<file path="config.mk">
export PLATFORM = ihp-sg13g2
export DESIGN_NAME = snapshot_sequencer
export DESIGN_NICKNAME = d
export VERILOG_FILES = /design/src/rtl/snapshot_sequencer.sv
export SDC_FILE = /design/constraint.sdc
export NUM_CORES = 1
export LEC_CHECK = 0
export BUFFER_PORTS_ARGS = -buffer_cell sg13g2_buf_2
export CORE_UTILIZATION = 40
export CTS_BUF_LIST = sg13g2_buf_8
export DETAILED_ROUTE_END_ITERATION = 12
export PLACE_DENSITY = 0.67
export SLEW_MARGIN = 20
export SYNTH_ARGS = -nofsm -noshare
export SYNTH_HDL_FRONTEND = slang
export SYNTH_SLANG_ARGS = --single-unit
</file>
<file path="constraint.sdc">
create_clock -name clk -period 3.3 [get_ports clk]
set_input_delay 0.66 -clock clk [delete_from_list [all_inputs] [get_ports clk]]
set_output_delay 0.66 -clock clk [all_outputs]
set_load 0.005 [all_outputs]
</file>
<file path="src/rtl/snapshot_sequencer.sv">
// Snapshot RAM sequencer: captures one collision pass of moment samples, then freezes it for host reads.
// Optional pass-index tagging of the frozen frame is enabled by defining SNAP_FRAME_TAG_EN.
//
//   state   | meaning
//   IDLE    | no snapshot requested, RAM untouched
//   ARM     | waiting for a settled quiet period, then the next pass start
//   CAPTURE | collider samples written to RAM until the pass ends
//   HOLD    | frame frozen, host reads served
module snapshot_sequencer #(
  parameter int ADDR_W = 10,
  parameter int DEPTH  = 1024,
  parameter int SETTLE = 4,
  parameter int CMD_W  = 32
) (
  input  logic              clk,
  input  logic              rst,
  input  logic              in_collision_state,
  input  logic              collider_ready,
  input  logic [CMD_W-1:0]  host_cmd,
  output logic              buf_we,
  output logic [ADDR_W-1:0] buf_waddr,
  output logic              buf_re,
  output logic [ADDR_W-1:0] buf_raddr,
  output logic              snap_valid,
  output logic [ADDR_W:0]   snap_count,
  output logic              busy,
  output logic              overflow,
  output logic              addr_err,
  output logic [15:0]       snap_frame
);

  typedef enum logic [1:0] {S_IDLE, S_ARM, S_CAPTURE, S_HOLD} state_t;

  localparam int              SET_W    = $clog2(SETTLE + 1);
  localparam logic [SET_W-1:0] SETTLE_C = SET_W'(SETTLE);
  localparam logic [ADDR_W:0]  DEPTH_C  = (ADDR_W + 1)'(DEPTH);

  logic              host_active;
  logic              snap_req;
  logic [ADDR_W-1:0] host_addr;
  logic              unused_cmd_bits;

  assign host_active     = host_cmd[CMD_W-1];
  assign snap_req        = host_cmd[CMD_W-2];
  assign host_addr       = host_cmd[ADDR_W-1:0];
  assign unused_cmd_bits = ^host_cmd[CMD_W-3:ADDR_W];

  state_t            state_q, state_d;
  logic              coll_prev_q;
  logic              coll_rise;
  logic [SET_W-1:0]  settle_q, settle_d;
  logic [ADDR_W:0]   ptr_q, ptr_d;
  logic [ADDR_W:0]   snap_count_q, snap_count_d;
  logic              snap_valid_q, snap_valid_d;
  logic              overflow_q, overflow_d;
  logic              addr_err_q, addr_err_d;
  logic              buf_re_q, buf_re_d;
  logic [ADDR_W-1:0] buf_raddr_q, buf_raddr_d;
  logic              buf_we_c;
  logic              start_capture;

  assign coll_rise = in_collision_state & ~coll_prev_q;

  always_ff @(posedge clk or posedge rst) begin
    if (rst) begin
      state_q      <= S_IDLE;
      coll_prev_q  <= 1'b0;
      settle_q     <= '0;
      ptr_q        <= '0;
      snap_count_q <= '0;
      snap_valid_q <= 1'b0;
      overflow_q   <= 1'b0;
      addr_err_q   <= 1'b0;
      buf_re_q     <= 1'b0;
      buf_raddr_q  <= '0;
    end else begin
      state_q      <= state_d;
      coll_prev_q  <= in_collision_state;
      settle_q     <= settle_d;
      ptr_q        <= ptr_d;
      snap_count_q <= snap_count_d;
      snap_valid_q <= snap_valid_d;
      overflow_q   <= overflow_d;
      addr_err_q   <= addr_err_d;
      buf_re_q     <= buf_re_d;
      buf_raddr_q  <= buf_raddr_d;
    end
  end

  always_comb begin
    state_d       = state_q;
    settle_d      = '0;
    ptr_d         = ptr_q;
    snap_count_d  = snap_count_q;
    snap_valid_d  = snap_valid_q;
    overflow_d    = overflow_q;
    addr_err_d    = addr_err_q;
    buf_re_d      = 1'b0;
    buf_raddr_d   = buf_raddr_q;
    buf_we_c      = 1'b0;
    start_capture = 1'b0;
    case (state_q)
      S_IDLE: begin
        if (snap_req && !host_active) state_d = S_ARM;
      end
      S_ARM: begin
        if (!in_collision_state) begin
          settle_d = (settle_q == SETTLE_C) ? settle_q : settle_q + 1'b1;
        end
        // a pass that starts before the quiet period has settled is skipped entirely
        if (!snap_req) begin
          state_d = S_IDLE;
        end else if (coll_rise && settle_q == SETTLE_C) begin
          state_d       = S_CAPTURE;
          ptr_d         = '0;
          overflow_d    = 1'b0;
          start_capture = 1'b1;
        end
      end
      S_CAPTURE: begin
        if (in_collision_state) begin
          if (collider_ready) begin
            if (ptr_q < DEPTH_C) begin
              buf_we_c = 1'b1;
              ptr_d    = ptr_q + 1'b1;
            end else begin
              overflow_d = 1'b1;
            end
          end
        end else begin
          state_d      = S_HOLD;
          snap_count_d = ptr_q;
          snap_valid_d = 1'b1;
        end
      end
      S_HOLD: begin
        if (host_active) begin
          buf_re_d    = 1'b1;
          buf_raddr_d = host_addr;
          if ({1'b0, host_addr} >= snap_count_q) addr_err_d = 1'b1;
        end else if (!snap_req) begin
          state_d      = S_IDLE;
          snap_valid_d = 1'b0;
          addr_err_d   = 1'b0;
        end
      end
      default: state_d = S_IDLE;
    endcase
  end

  assign buf_we     = buf_we_c;
  assign buf_waddr  = buf_we_c ? ptr_q[ADDR_W-1:0] : '0;
  assign buf_re     = buf_re_q;
  assign buf_raddr  = buf_raddr_q;
  assign snap_valid = snap_valid_q;
  assign snap_count = snap_count_q;
  assign busy       = (state_q == S_ARM) || (state_q == S_CAPTURE);
  assign overflow   = overflow_q;
  assign addr_err   = addr_err_q;

`ifdef SNAP_FRAME_TAG_EN
  logic        coll_fall;
  logic [15:0] pass_cnt_q, pass_cnt_d;
  logic [15:0] snap_frame_q, snap_frame_d;

  assign coll_fall = coll_prev_q & ~in_collision_state;

  always_comb begin
    pass_cnt_d   = coll_fall ? pass_cnt_q + 16'd1 : pass_cnt_q;
    snap_frame_d = start_capture ? pass_cnt_q : snap_frame_q;
  end

  always_ff @(posedge clk or posedge rst) begin
    if (rst) begin
      pass_cnt_q   <= '0;
      snap_frame_q <= '0;
    end else begin
      pass_cnt_q   <= pass_cnt_d;
      snap_frame_q <= snap_frame_d;
    end
  end

  assign snap_frame = snap_frame_q;
`else
  logic unused_start_capture;
  assign unused_start_capture = start_capture;
  assign snap_frame = 16'h0000;
`endif

endmodule

</file>
# Yosys cells after proc, flatten, opt, wreduce, memory -nomap -nowiden
# Index checks and enable logic that the tools add are counted.
dict set report totals {
  register_bits 42
  inputBits 36
  output_inout_bits 53
  word_cells 84
}
dict set report op_classes {
  add_sub_neg 2
  order_cmp 2
  eq_ne 18
  muxes 35
  n_bitwise 3
  reduce_logical 14
}
# cell count
set op_table {}
lappend op_table {{two-way mux 11 bit} 5}
lappend op_table {{one-hot mux 11 bit (2 select lines)} 1}
lappend op_table {{inequality test 2 bit, second input constant} 10}
lappend op_table {{two-way mux 1 bit} 16}
lappend op_table {{two-way mux 2 bit} 6}
lappend op_table {{AND reduction 6 bit} 2}
lappend op_table {{adder 11 x 1 -> 11 bit, second input constant} 1}
lappend op_table {{>= comparator 10 x 11 -> 1 bit} 1}
lappend op_table {{< comparator 11 bit, second input constant} 1}
lappend op_table {{two-way mux 10 bit} 1}
lappend op_table {{two-way mux 3 bit} 3}
lappend op_table {{one-hot mux 2 bit (4 select lines)} 1}
lappend op_table {{inequality test 3 bit, second input constant} 2}
lappend op_table {{AND reduction 5 bit} 1}
lappend op_table {{equality test 2 bit, second input constant} 2}
lappend op_table {{inequality test 2 x 1 -> 1 bit, second input constant} 2}
lappend op_table {{one-hot mux 1 bit (2 select lines)} 2}
lappend op_table {{AND reduction 2 bit} 2}
lappend op_table {{AND reduction 4 bit} 1}
lappend op_table {{nonzero test 2 bit} 2}
lappend op_table {{adder 3 x 1 -> 3 bit, second input constant} 1}
lappend op_table {{equality test 3 bit, second input constant} 1}
lappend op_table {{AND reduction 3 bit} 1}
lappend op_table {{equality test 2 x 1 -> 1 bit, second input constant} 1}
lappend op_table {{6 further kinds} 8}

# Depth between registers and ports, before layout
# Gate-level depths: netlist of the first run.
dict set report logic_depth {
  word_depth 6
  mapped_depth 8
  depth_no_buf 6
}

# Worst setup path after synthesis of the first run
# OpenSTA, ideal clock, no wires.
dict set report synth_path {
  kind {in2out}
  startpoint {input in_collision_state}
  endpoint {output buf_waddr[1]}
  arrival_time_ns 1.250
  required_ns 2.640
  setup_slack_ns 1.390
  cell_stages 4
  path_cell_list {buf_8 > nand2_1 > nor4_2 > and2_1}
}
dict set report synth_between {
  elab_chain_len 3
}
# element line
set synth_rtl {}
lappend synth_rtl {{start: declaration} 17} ;# input logic in_collision_state,
lappend synth_rtl {{two-way mux 1 bit} 121} ;# if (in_collision_state) begin
lappend synth_rtl {{two-way mux 1 bit} 102} ;# case (state_q)
lappend synth_rtl {{net buf_we} 20} ;# output logic buf_we,
lappend synth_rtl {{two-way mux 10 bit} 152} ;# assign buf_waddr = buf_we_c ? ptr_q[ADDR_W-1:0] : '0;
lappend synth_rtl {{end: declaration} 21} ;# output logic [ADDR_W-1:0] buf_waddr,
# The timed path passes the listed nets, and every way through them passes these cells.

# Worst setup path after layout of the first run
dict set report layout_path {
  startpoint {input in_collision_state}
  endpoint {output buf_waddr[2]}
}
dict set report layout_between {
  elab_chain_len 3
}
# element line
set layout_rtl {}
lappend layout_rtl {{two-way mux 1 bit} 121}
lappend layout_rtl {{two-way mux 1 bit} 102}
lappend layout_rtl {{two-way mux 10 bit} 152}
# Every way passes these cells.

==> results of run 1 <==
==> registers in the layout, indices dropped and copies added, names as in the netlist, 2 cells and up <==
| register | flops |
|---|---|
| ptr_q | 11 |
| snap_count | 11 |
| buf_raddr | 10 |
| settle_q | 3 |
| state_q | 2 |
==> layout make-up <==
class / count / area [um^2]
fill: 554 / 4680
sequential: 42 / 2060
multi-input combinational: 151 / 1630
timing repair buffer: 65 / 566
clock buffer: 9 / 212
tie: 16 / 116
inverter: 10 / 54.4
clock inverter: 6 / 32.7
==> power by group through the flow <==
| stage | clock [mW] | combinational [mW] | sequential (mW) |
|---|---|---|---|
| floorplan | 0 | 0.0260 | 0.699 |
| global placement | 0 | 0.0362 | 0.700 |
| detailed placement | 0 | 0.0368 | 0.700 |
| CTS | 0.347 | 0.0370 | 0.693 |
| global route | 0.369 | 0.0423 | 0.693 |
| finish | 0.340 | 0.0376 | 0.693 |
==> kinds of logic after synthesis <==
| family | share of synthesized area |
|---|---|
| buffers and inverters | 0.0670 |
| other | 0.00183 |
| multiplexers | 0.0780 |
| flip-flops | 0.520 |
| XOR/XNOR | 0.0440 |
| AND/OR/NAND/NOR | 0.211 |
| AO/OA/AOI/OAI | 0.0784 |
==> critical path, delay by kind of cell <==
kind	cells	cell delay, ns
buffers and inverters	3	0.34
AND/OR/NAND/NOR	3	0.45
==> layout by cell type, fill, tap and decap left out, drive strengths merged, types with 3 or more instances in the layout <==
master	instances
buf	74
dfrbpq	42
nor2	17
mux2	17
nand2b	16
nand2	16
inv	16
tielo	16
o21ai	14
and2	10
xor2	9
a21oi	9
nor2b	8
nor4	6
nand3	5
nor3	4
nand4	4
a221oi	4
xnor2	3
a21o	3
==> metrics by stage <==
step	worst slack [ns]	util	power (mW)	cell area (um^2)	instances
detailed placement	1.19	0.473	0.736	4420	284
global placement	1.19	0.473	0.736	4420	284
CTS	1.18	0.499	1.08	4660	299
global route	1.08	0.499	1.10	4660	299
floorplan	1.39	-	0.725	4060	244
finish	1.18	0.499	1.07	4660	299
==> how the worst max path moves through the flow <==
stage | slack, ns | start | depth (start not counted) | to
detailed placement | 1.19 | in_collision_state | 6 | buf_waddr[2]
global route | 1.08 | in_collision_state | 6 | buf_waddr[2]
global placement | 1.19 | in_collision_state | 6 | buf_waddr[2]
CTS | 1.18 | in_collision_state | 6 | buf_waddr[2]
floorplan | 1.39 | in_collision_state | 4 | buf_waddr[1]
finish | 1.18 | in_collision_state | 6 | buf_waddr[2]
==> layer usage <==
layer,global-route usage,vias to the layer above
Metal5,0,-
Metal4,0,0
Metal3,0.0856,10
Metal2,0.146,713
Metal1,-,913
==> impl_results.md, run 1 <==
* Sort of element at the start of the critical path: primary input
* Cell area after synthesis at 3960 um^2
* Dominant cells by area after synthesis: sg13g2_dfrbpq_1, sg13g2_mux2_1, sg13g2_buf_1, sg13g2_nand2b_1, sg13g2_xor2_1
* Floorplan die area at 18100 um^2
* Largest stage delay on the critical path at 0.20 ns
* Number of nets in the layout at 331
* Sw Pwr at 0.161 mW
* Number of failing setup endpoints in the final timing report at 0
* Width of the die at 134 um
* Startpoint of the most critical register-to-register path: state_q[0]
* Count of different cell masters after synthesis at 29
* Worst Min Path Start: buf_raddr[2]
* Initial Util at 0.423
* Clock network fraction of total power at 0.318
* Synthesized area per cell at 17.3 um^2
* Routed length on Metal2 at 3990 um
* Internal power at 0.911 mW
* H-tree depth at 3
* Sw Ratio at 0.150
* Max-Slew Margin vs Limit at 0.863
* Most frequent cell on the critical path: sg13g2_buf_2
* Slew Limit Fails at 0
* Top cell type's share of synthesized area at 0.520
* Register share of total power at 0.647
* Share of post-route cells with drive strength above 1 at 0.214
* Resized Gates After CTS at 0
* Depth of the most critical reg-to-reg path at 7
* Number of buffers added by the clock tree synthesis step at 9
* Routed wire length on Metal3 at 3220 um
* Worst VDD drop at 1.62 mV
* Initial drt markers at 76
* Number of detailed-routing iterations run before antenna repair at 4
* Worst slack on hold paths at 0.284 ns
* Class of the most critical setup path: primary input to output port
* Maximum number of pins on one net before global-route repair at 9
* Antenna violations before repair at 0
* TritonCTS clock tree: built
* Post-detailed-route via-to-cell ratio at 5.47
* Clock tree root driver cell: sg13g2_buf_8
* Number of buffers inserted for hold repair after clock tree synthesis at 0
* Maximum clock path buffer count at 2
* RePlAce Congestion at 0.506
* Library cell contributing the largest single delay on the critical path: sg13g2_buf_1
* Slew @ Worst Pin at 0.345 ns
* Pwr/cell area at 230 nW/um^2
* Most instantiated cells after synthesis: sg13g2_dfrbpq_1, sg13g2_buf_1, sg13g2_mux2_1, sg13g2_nor2_1
* Number of remaining DRC errors at 0
* Critical Path End Type: output port
* Final hold vios at 0
* # diodes at 0
* Tapcell Cnt at 0
* Synth warn at 1
* Total number of vias at 1636
* CP required at 2.64 ns
* Clk sinks at 42
* Num rows at 25
* Buffers added on ports at 52
* Run status: complete, no violations
* Core region area at 9340 um^2
* Post-layout min period at 2.12 ns
* Clock tree skew after final layout at 0.00179 ns
* Length of routed Metal4 wiring at 49 um
* Top metal layer carrying routed signals: Metal4
* Biggest area consumer among synthesized cells: sg13g2_dfrbpq_1
* Sequential area share after synthesis at 0.520
* F_max at 471 MHz
* RSZ-0062 raised after global routing: no
* Number of standard cells after synthesis at 229
* Total of flip-flops plus latches after synthesis at 42
* ANT nets after route at 0
* Combined global-route utilization of all metal layers at 0.0561
* Setup fix buffers added after clock tree synthesis at 0
* Routed wire length at 7250 um
* Worst Hold Depth at 2
* Final Cycle Share at 0.643
* Endpoint of the lowest-slack register-to-register path: ptr_q[7]
* Worst hold endpoint: buf_raddr[2]
* Top_reg_cell synth: sg13g2_dfrbpq_1
* Max-cap check violation count at 0
* Sum of negative setup slack at 0 ns
* Critical Path Fanout Max at 7
* Sequence of cells on the critical path: buf_2 -> nand2_1 -> nor4_2 -> buf_1 -> and2_1 -> buf_2
* Global-route wire length before repair at 11000 um
* Remaining global-route overflow at 0
* Layout area overhead at 17.9%
* Routed wire length per instance at 24.3 um
* Io pins at 89
* Worst R2R Setup Slack at 1.83 ns
* Clock network latency to the later pin of the worst-skew pair at 0.17 ns
* Combinational power share at 0.035
* Pins over their fanout limit at 0
* Vias in the first global route at 1672
* Post-DP HPWL at 5770 um
* Arrival time worst endpoint at 1.46 ns
* Most common cell in the synthesized netlist: sg13g2_dfrbpq_1
* Clock-pin slew on the worst setup and hold paths at 0.03 ns
* Leakage power at 314 nW
* Kind of path behind the tightest hold check: register to register
* Vertical extent of the die at 134 um
(Power assumes the default switching activity.)
==> inputs of run 2 (changes only) <==
==> constraint.sdc (replaced) <==
create_clock -name clk -period 2.12 [get_ports clk]
set_input_delay 0.424 -clock clk [delete_from_list [all_inputs] [get_ports clk]]
set_output_delay 0.424 -clock clk [all_outputs]
set_load 0.005 [all_outputs]
==> run 2 against run 1 <==
Against the previous run: sequential power grew 56%; sequential share of layout area shrank 0.14 points; worst setup slack got worse by 0.70 ns; via count is essentially flat; clock-buffer cell count unchanged; largest power group unchanged; utilization rose by 0.16 points; non-clock buffer count is 2 higher; die area did not move; global-route usage up 0.085 points; register-to-register slack lost 1.1 ns.
==> impl_results.md, run 2 (synthesized netlist as in run 1, its figures left out) <==
* Run status: complete, no violations
* Post-layout min period at 1.65 ns
* Number of fill cells in the layout at 562
* TritonCTS clock tree: built
* Vertical extent of the die at 134 um
* Clock network fraction of total power at 0.318
* Buffers added on ports at 52
* Clock tree skew after final layout at 0.00246 ns
* Pins over their fanout limit at 0
* Resized Gates After CTS at 0
* Sort of element at the start of the critical path: primary input
* Floorplan die area at 18100 um^2
* Maximum number of pins on one net before global-route repair at 9
* Clock tree root driver cell: sg13g2_buf_8
* Max-cap check violation count at 0
* Most used cells in the layout excluding fill and tap cells: sg13g2_buf_2, sg13g2_dfrbpq_1, sg13g2_nor2_1, sg13g2_mux2_1
* Final cell count without fillers at 301
* Clk sinks at 42
* Count of placed standard cells including taps at 286
* Routed wire length per instance at 24.1 um
* Worst VDD drop at 2.30 mV
* # diodes at 0
* RSZ-0062 raised after global routing: no
* Maximum clock path buffer count at 2
* Setup fix buffers added after clock tree synthesis at 0
* Critical Path Fanout Max at 6
* Kind of path behind the tightest hold check: register to register
* CP required at 1.70 ns
* Antenna violations before repair at 0
* H-tree depth at 3
* Startpoint of the most critical register-to-register path: state_q[0]
* Combined global-route utilization of all metal layers at 0.0570
* Remaining global-route overflow at 0
* Slew Limit Fails at 0
* Number of remaining DRC errors at 0
* Critical Path End Type: output port
* Max-Slew Margin vs Limit at 0.905
* Number of nets in the layout at 333
* Vias in the first global route at 1735
* Io pins at 89
* Combinational power share at 0.035
* Clock network latency to the later pin of the worst-skew pair at 0.17 ns
* Width of the die at 134 um
* Number of buffers added by the clock tree synthesis step at 9
* Tapcell Cnt at 0
* Worst setup path startpoint: in_collision_state
* Core region area at 9340 um^2
* Final Cycle Share at 0.776
* F_max at 608 MHz
* ANT nets after route at 0
* Area used by multi-input combinational logic at 1630 um^2
* Worst Min Path Start: buf_raddr[7]
* Pwr/cell area at 357 nW/um^2
* Sw Ratio at 0.150
* Leading cell type in the layout, fill and taps excluded: sg13g2_buf_2
* Final hold vios at 0
* Initial Util at 0.423
* Post-Route Utilization at 0.501
* Share of post-route cells with drive strength above 1 at 0.213
* Sw Pwr at 0.251 mW
* Register share of total power at 0.647
* Num rows at 25
* Routed wire length at 7250 um
* Post-detailed-route via-to-cell ratio at 5.43
* Number of failing setup endpoints in the final timing report at 0
* Register cell area after layout at 2060 um^2
* Leakage power at 312 nW
* Worst slack on hold paths at 0.282 ns
* Internal power at 1.42 mW
* Total number of vias at 1635
* Global-route wire length before repair at 11300 um
* Number of detailed-routing iterations run before antenna repair at 4
* Post-DP HPWL at 5750 um
* Number of buffers inserted for hold repair after clock tree synthesis at 0
* Sum of negative setup slack at 0 ns
* Clock-pin slew on the worst setup and hold paths at 0.03 ns
* RePlAce Congestion at 0.506
* Initial drt markers at 93
* Arrival time worst endpoint at 1.22 ns
* Layout area overhead at 18.3%
* Class of the most critical setup path: primary input to output port
* Slew @ Worst Pin at 0.239 ns
==> run 2: cell count changes in the layout (fill, tap and decap cells not counted), sizes merged <==
| cell | before | now |
|---|---|---|
| buf | 74 | 76 |
==> run 2: critical path, cell delays in order <==
cell and delay, ns:
sg13g2_buf_2 0.06, sg13g2_nand2_1 0.14, sg13g2_nor4_2 0.20, sg13g2_buf_1 0.20, sg13g2_and2_1 0.12, sg13g2_buf_2 0.07
==> run 2: path summary, 6_finish.rpt <==
path	slack (ns)	endpoint	cells after the start
max reg2reg	0.77	ptr_q[0]	8
min reg2reg	0.28	buf_raddr[7]	2
min	0.28	buf_raddr[7]	2
max in group asynchronous	1.14	buf_raddr[0]	4
max	0.47	buf_waddr[8]	6
min in group asynchronous	0.47	ptr_q[5]	2
==> run 2: final cells by class <==
| class | instances | share of cell area |
|---|---|---|
| inverter | 10 | 0.0116 |
| clock inverter | 6 | 0.00698 |
| tie | 16 | 0.0248 |
| sequential | 42 | 0.440 |
| clock buffer | 9 | 0.0454 |
| multi-input combinational | 151 | 0.347 |
| timing repair buffer | 67 | 0.124 |
==> run 2: per-stage QoR <==
step                worst slack [ns]  cell area (um^2)  power [mW]
floorplan                      0.682              4060        1.13
global placement               0.482              4430        1.15
detailed placement             0.470              4430        1.15
CTS                            0.470              4680        1.68
global route                   0.358              4680        1.72
finish                         0.474              4680        1.67
==> run 2: layer usage <==
metal | global-route usage | up-vias | routed length, um | share of wire
Metal1 | - | 913 | - | -
Metal2 | 0.149 | 712 | 3960 | 0.55
Metal3 | 0.0864 | 10 | 3250 | 0.45
Metal4 | 0 | 0 | 40 | 0.0055
Metal5 | 0 | - | 0 | 0
==> run 2: power groups by stage <==
| stage | Clock, mW | Combinational, mW | Sequential, mW |
|---|---|---|---|
| 3_5_place_dp | 0 | 0.0569 | 1.09 |
| 3_3_place_gp | 0 | 0.0564 | 1.09 |
| 6_report | 0.530 | 0.0589 | 1.08 |
| 4_1_cts | 0.541 | 0.0577 | 1.08 |
| 5_1_grt | 0.577 | 0.0663 | 1.08 |
| 2_1_floorplan | 0 | 0.0405 | 1.09 |
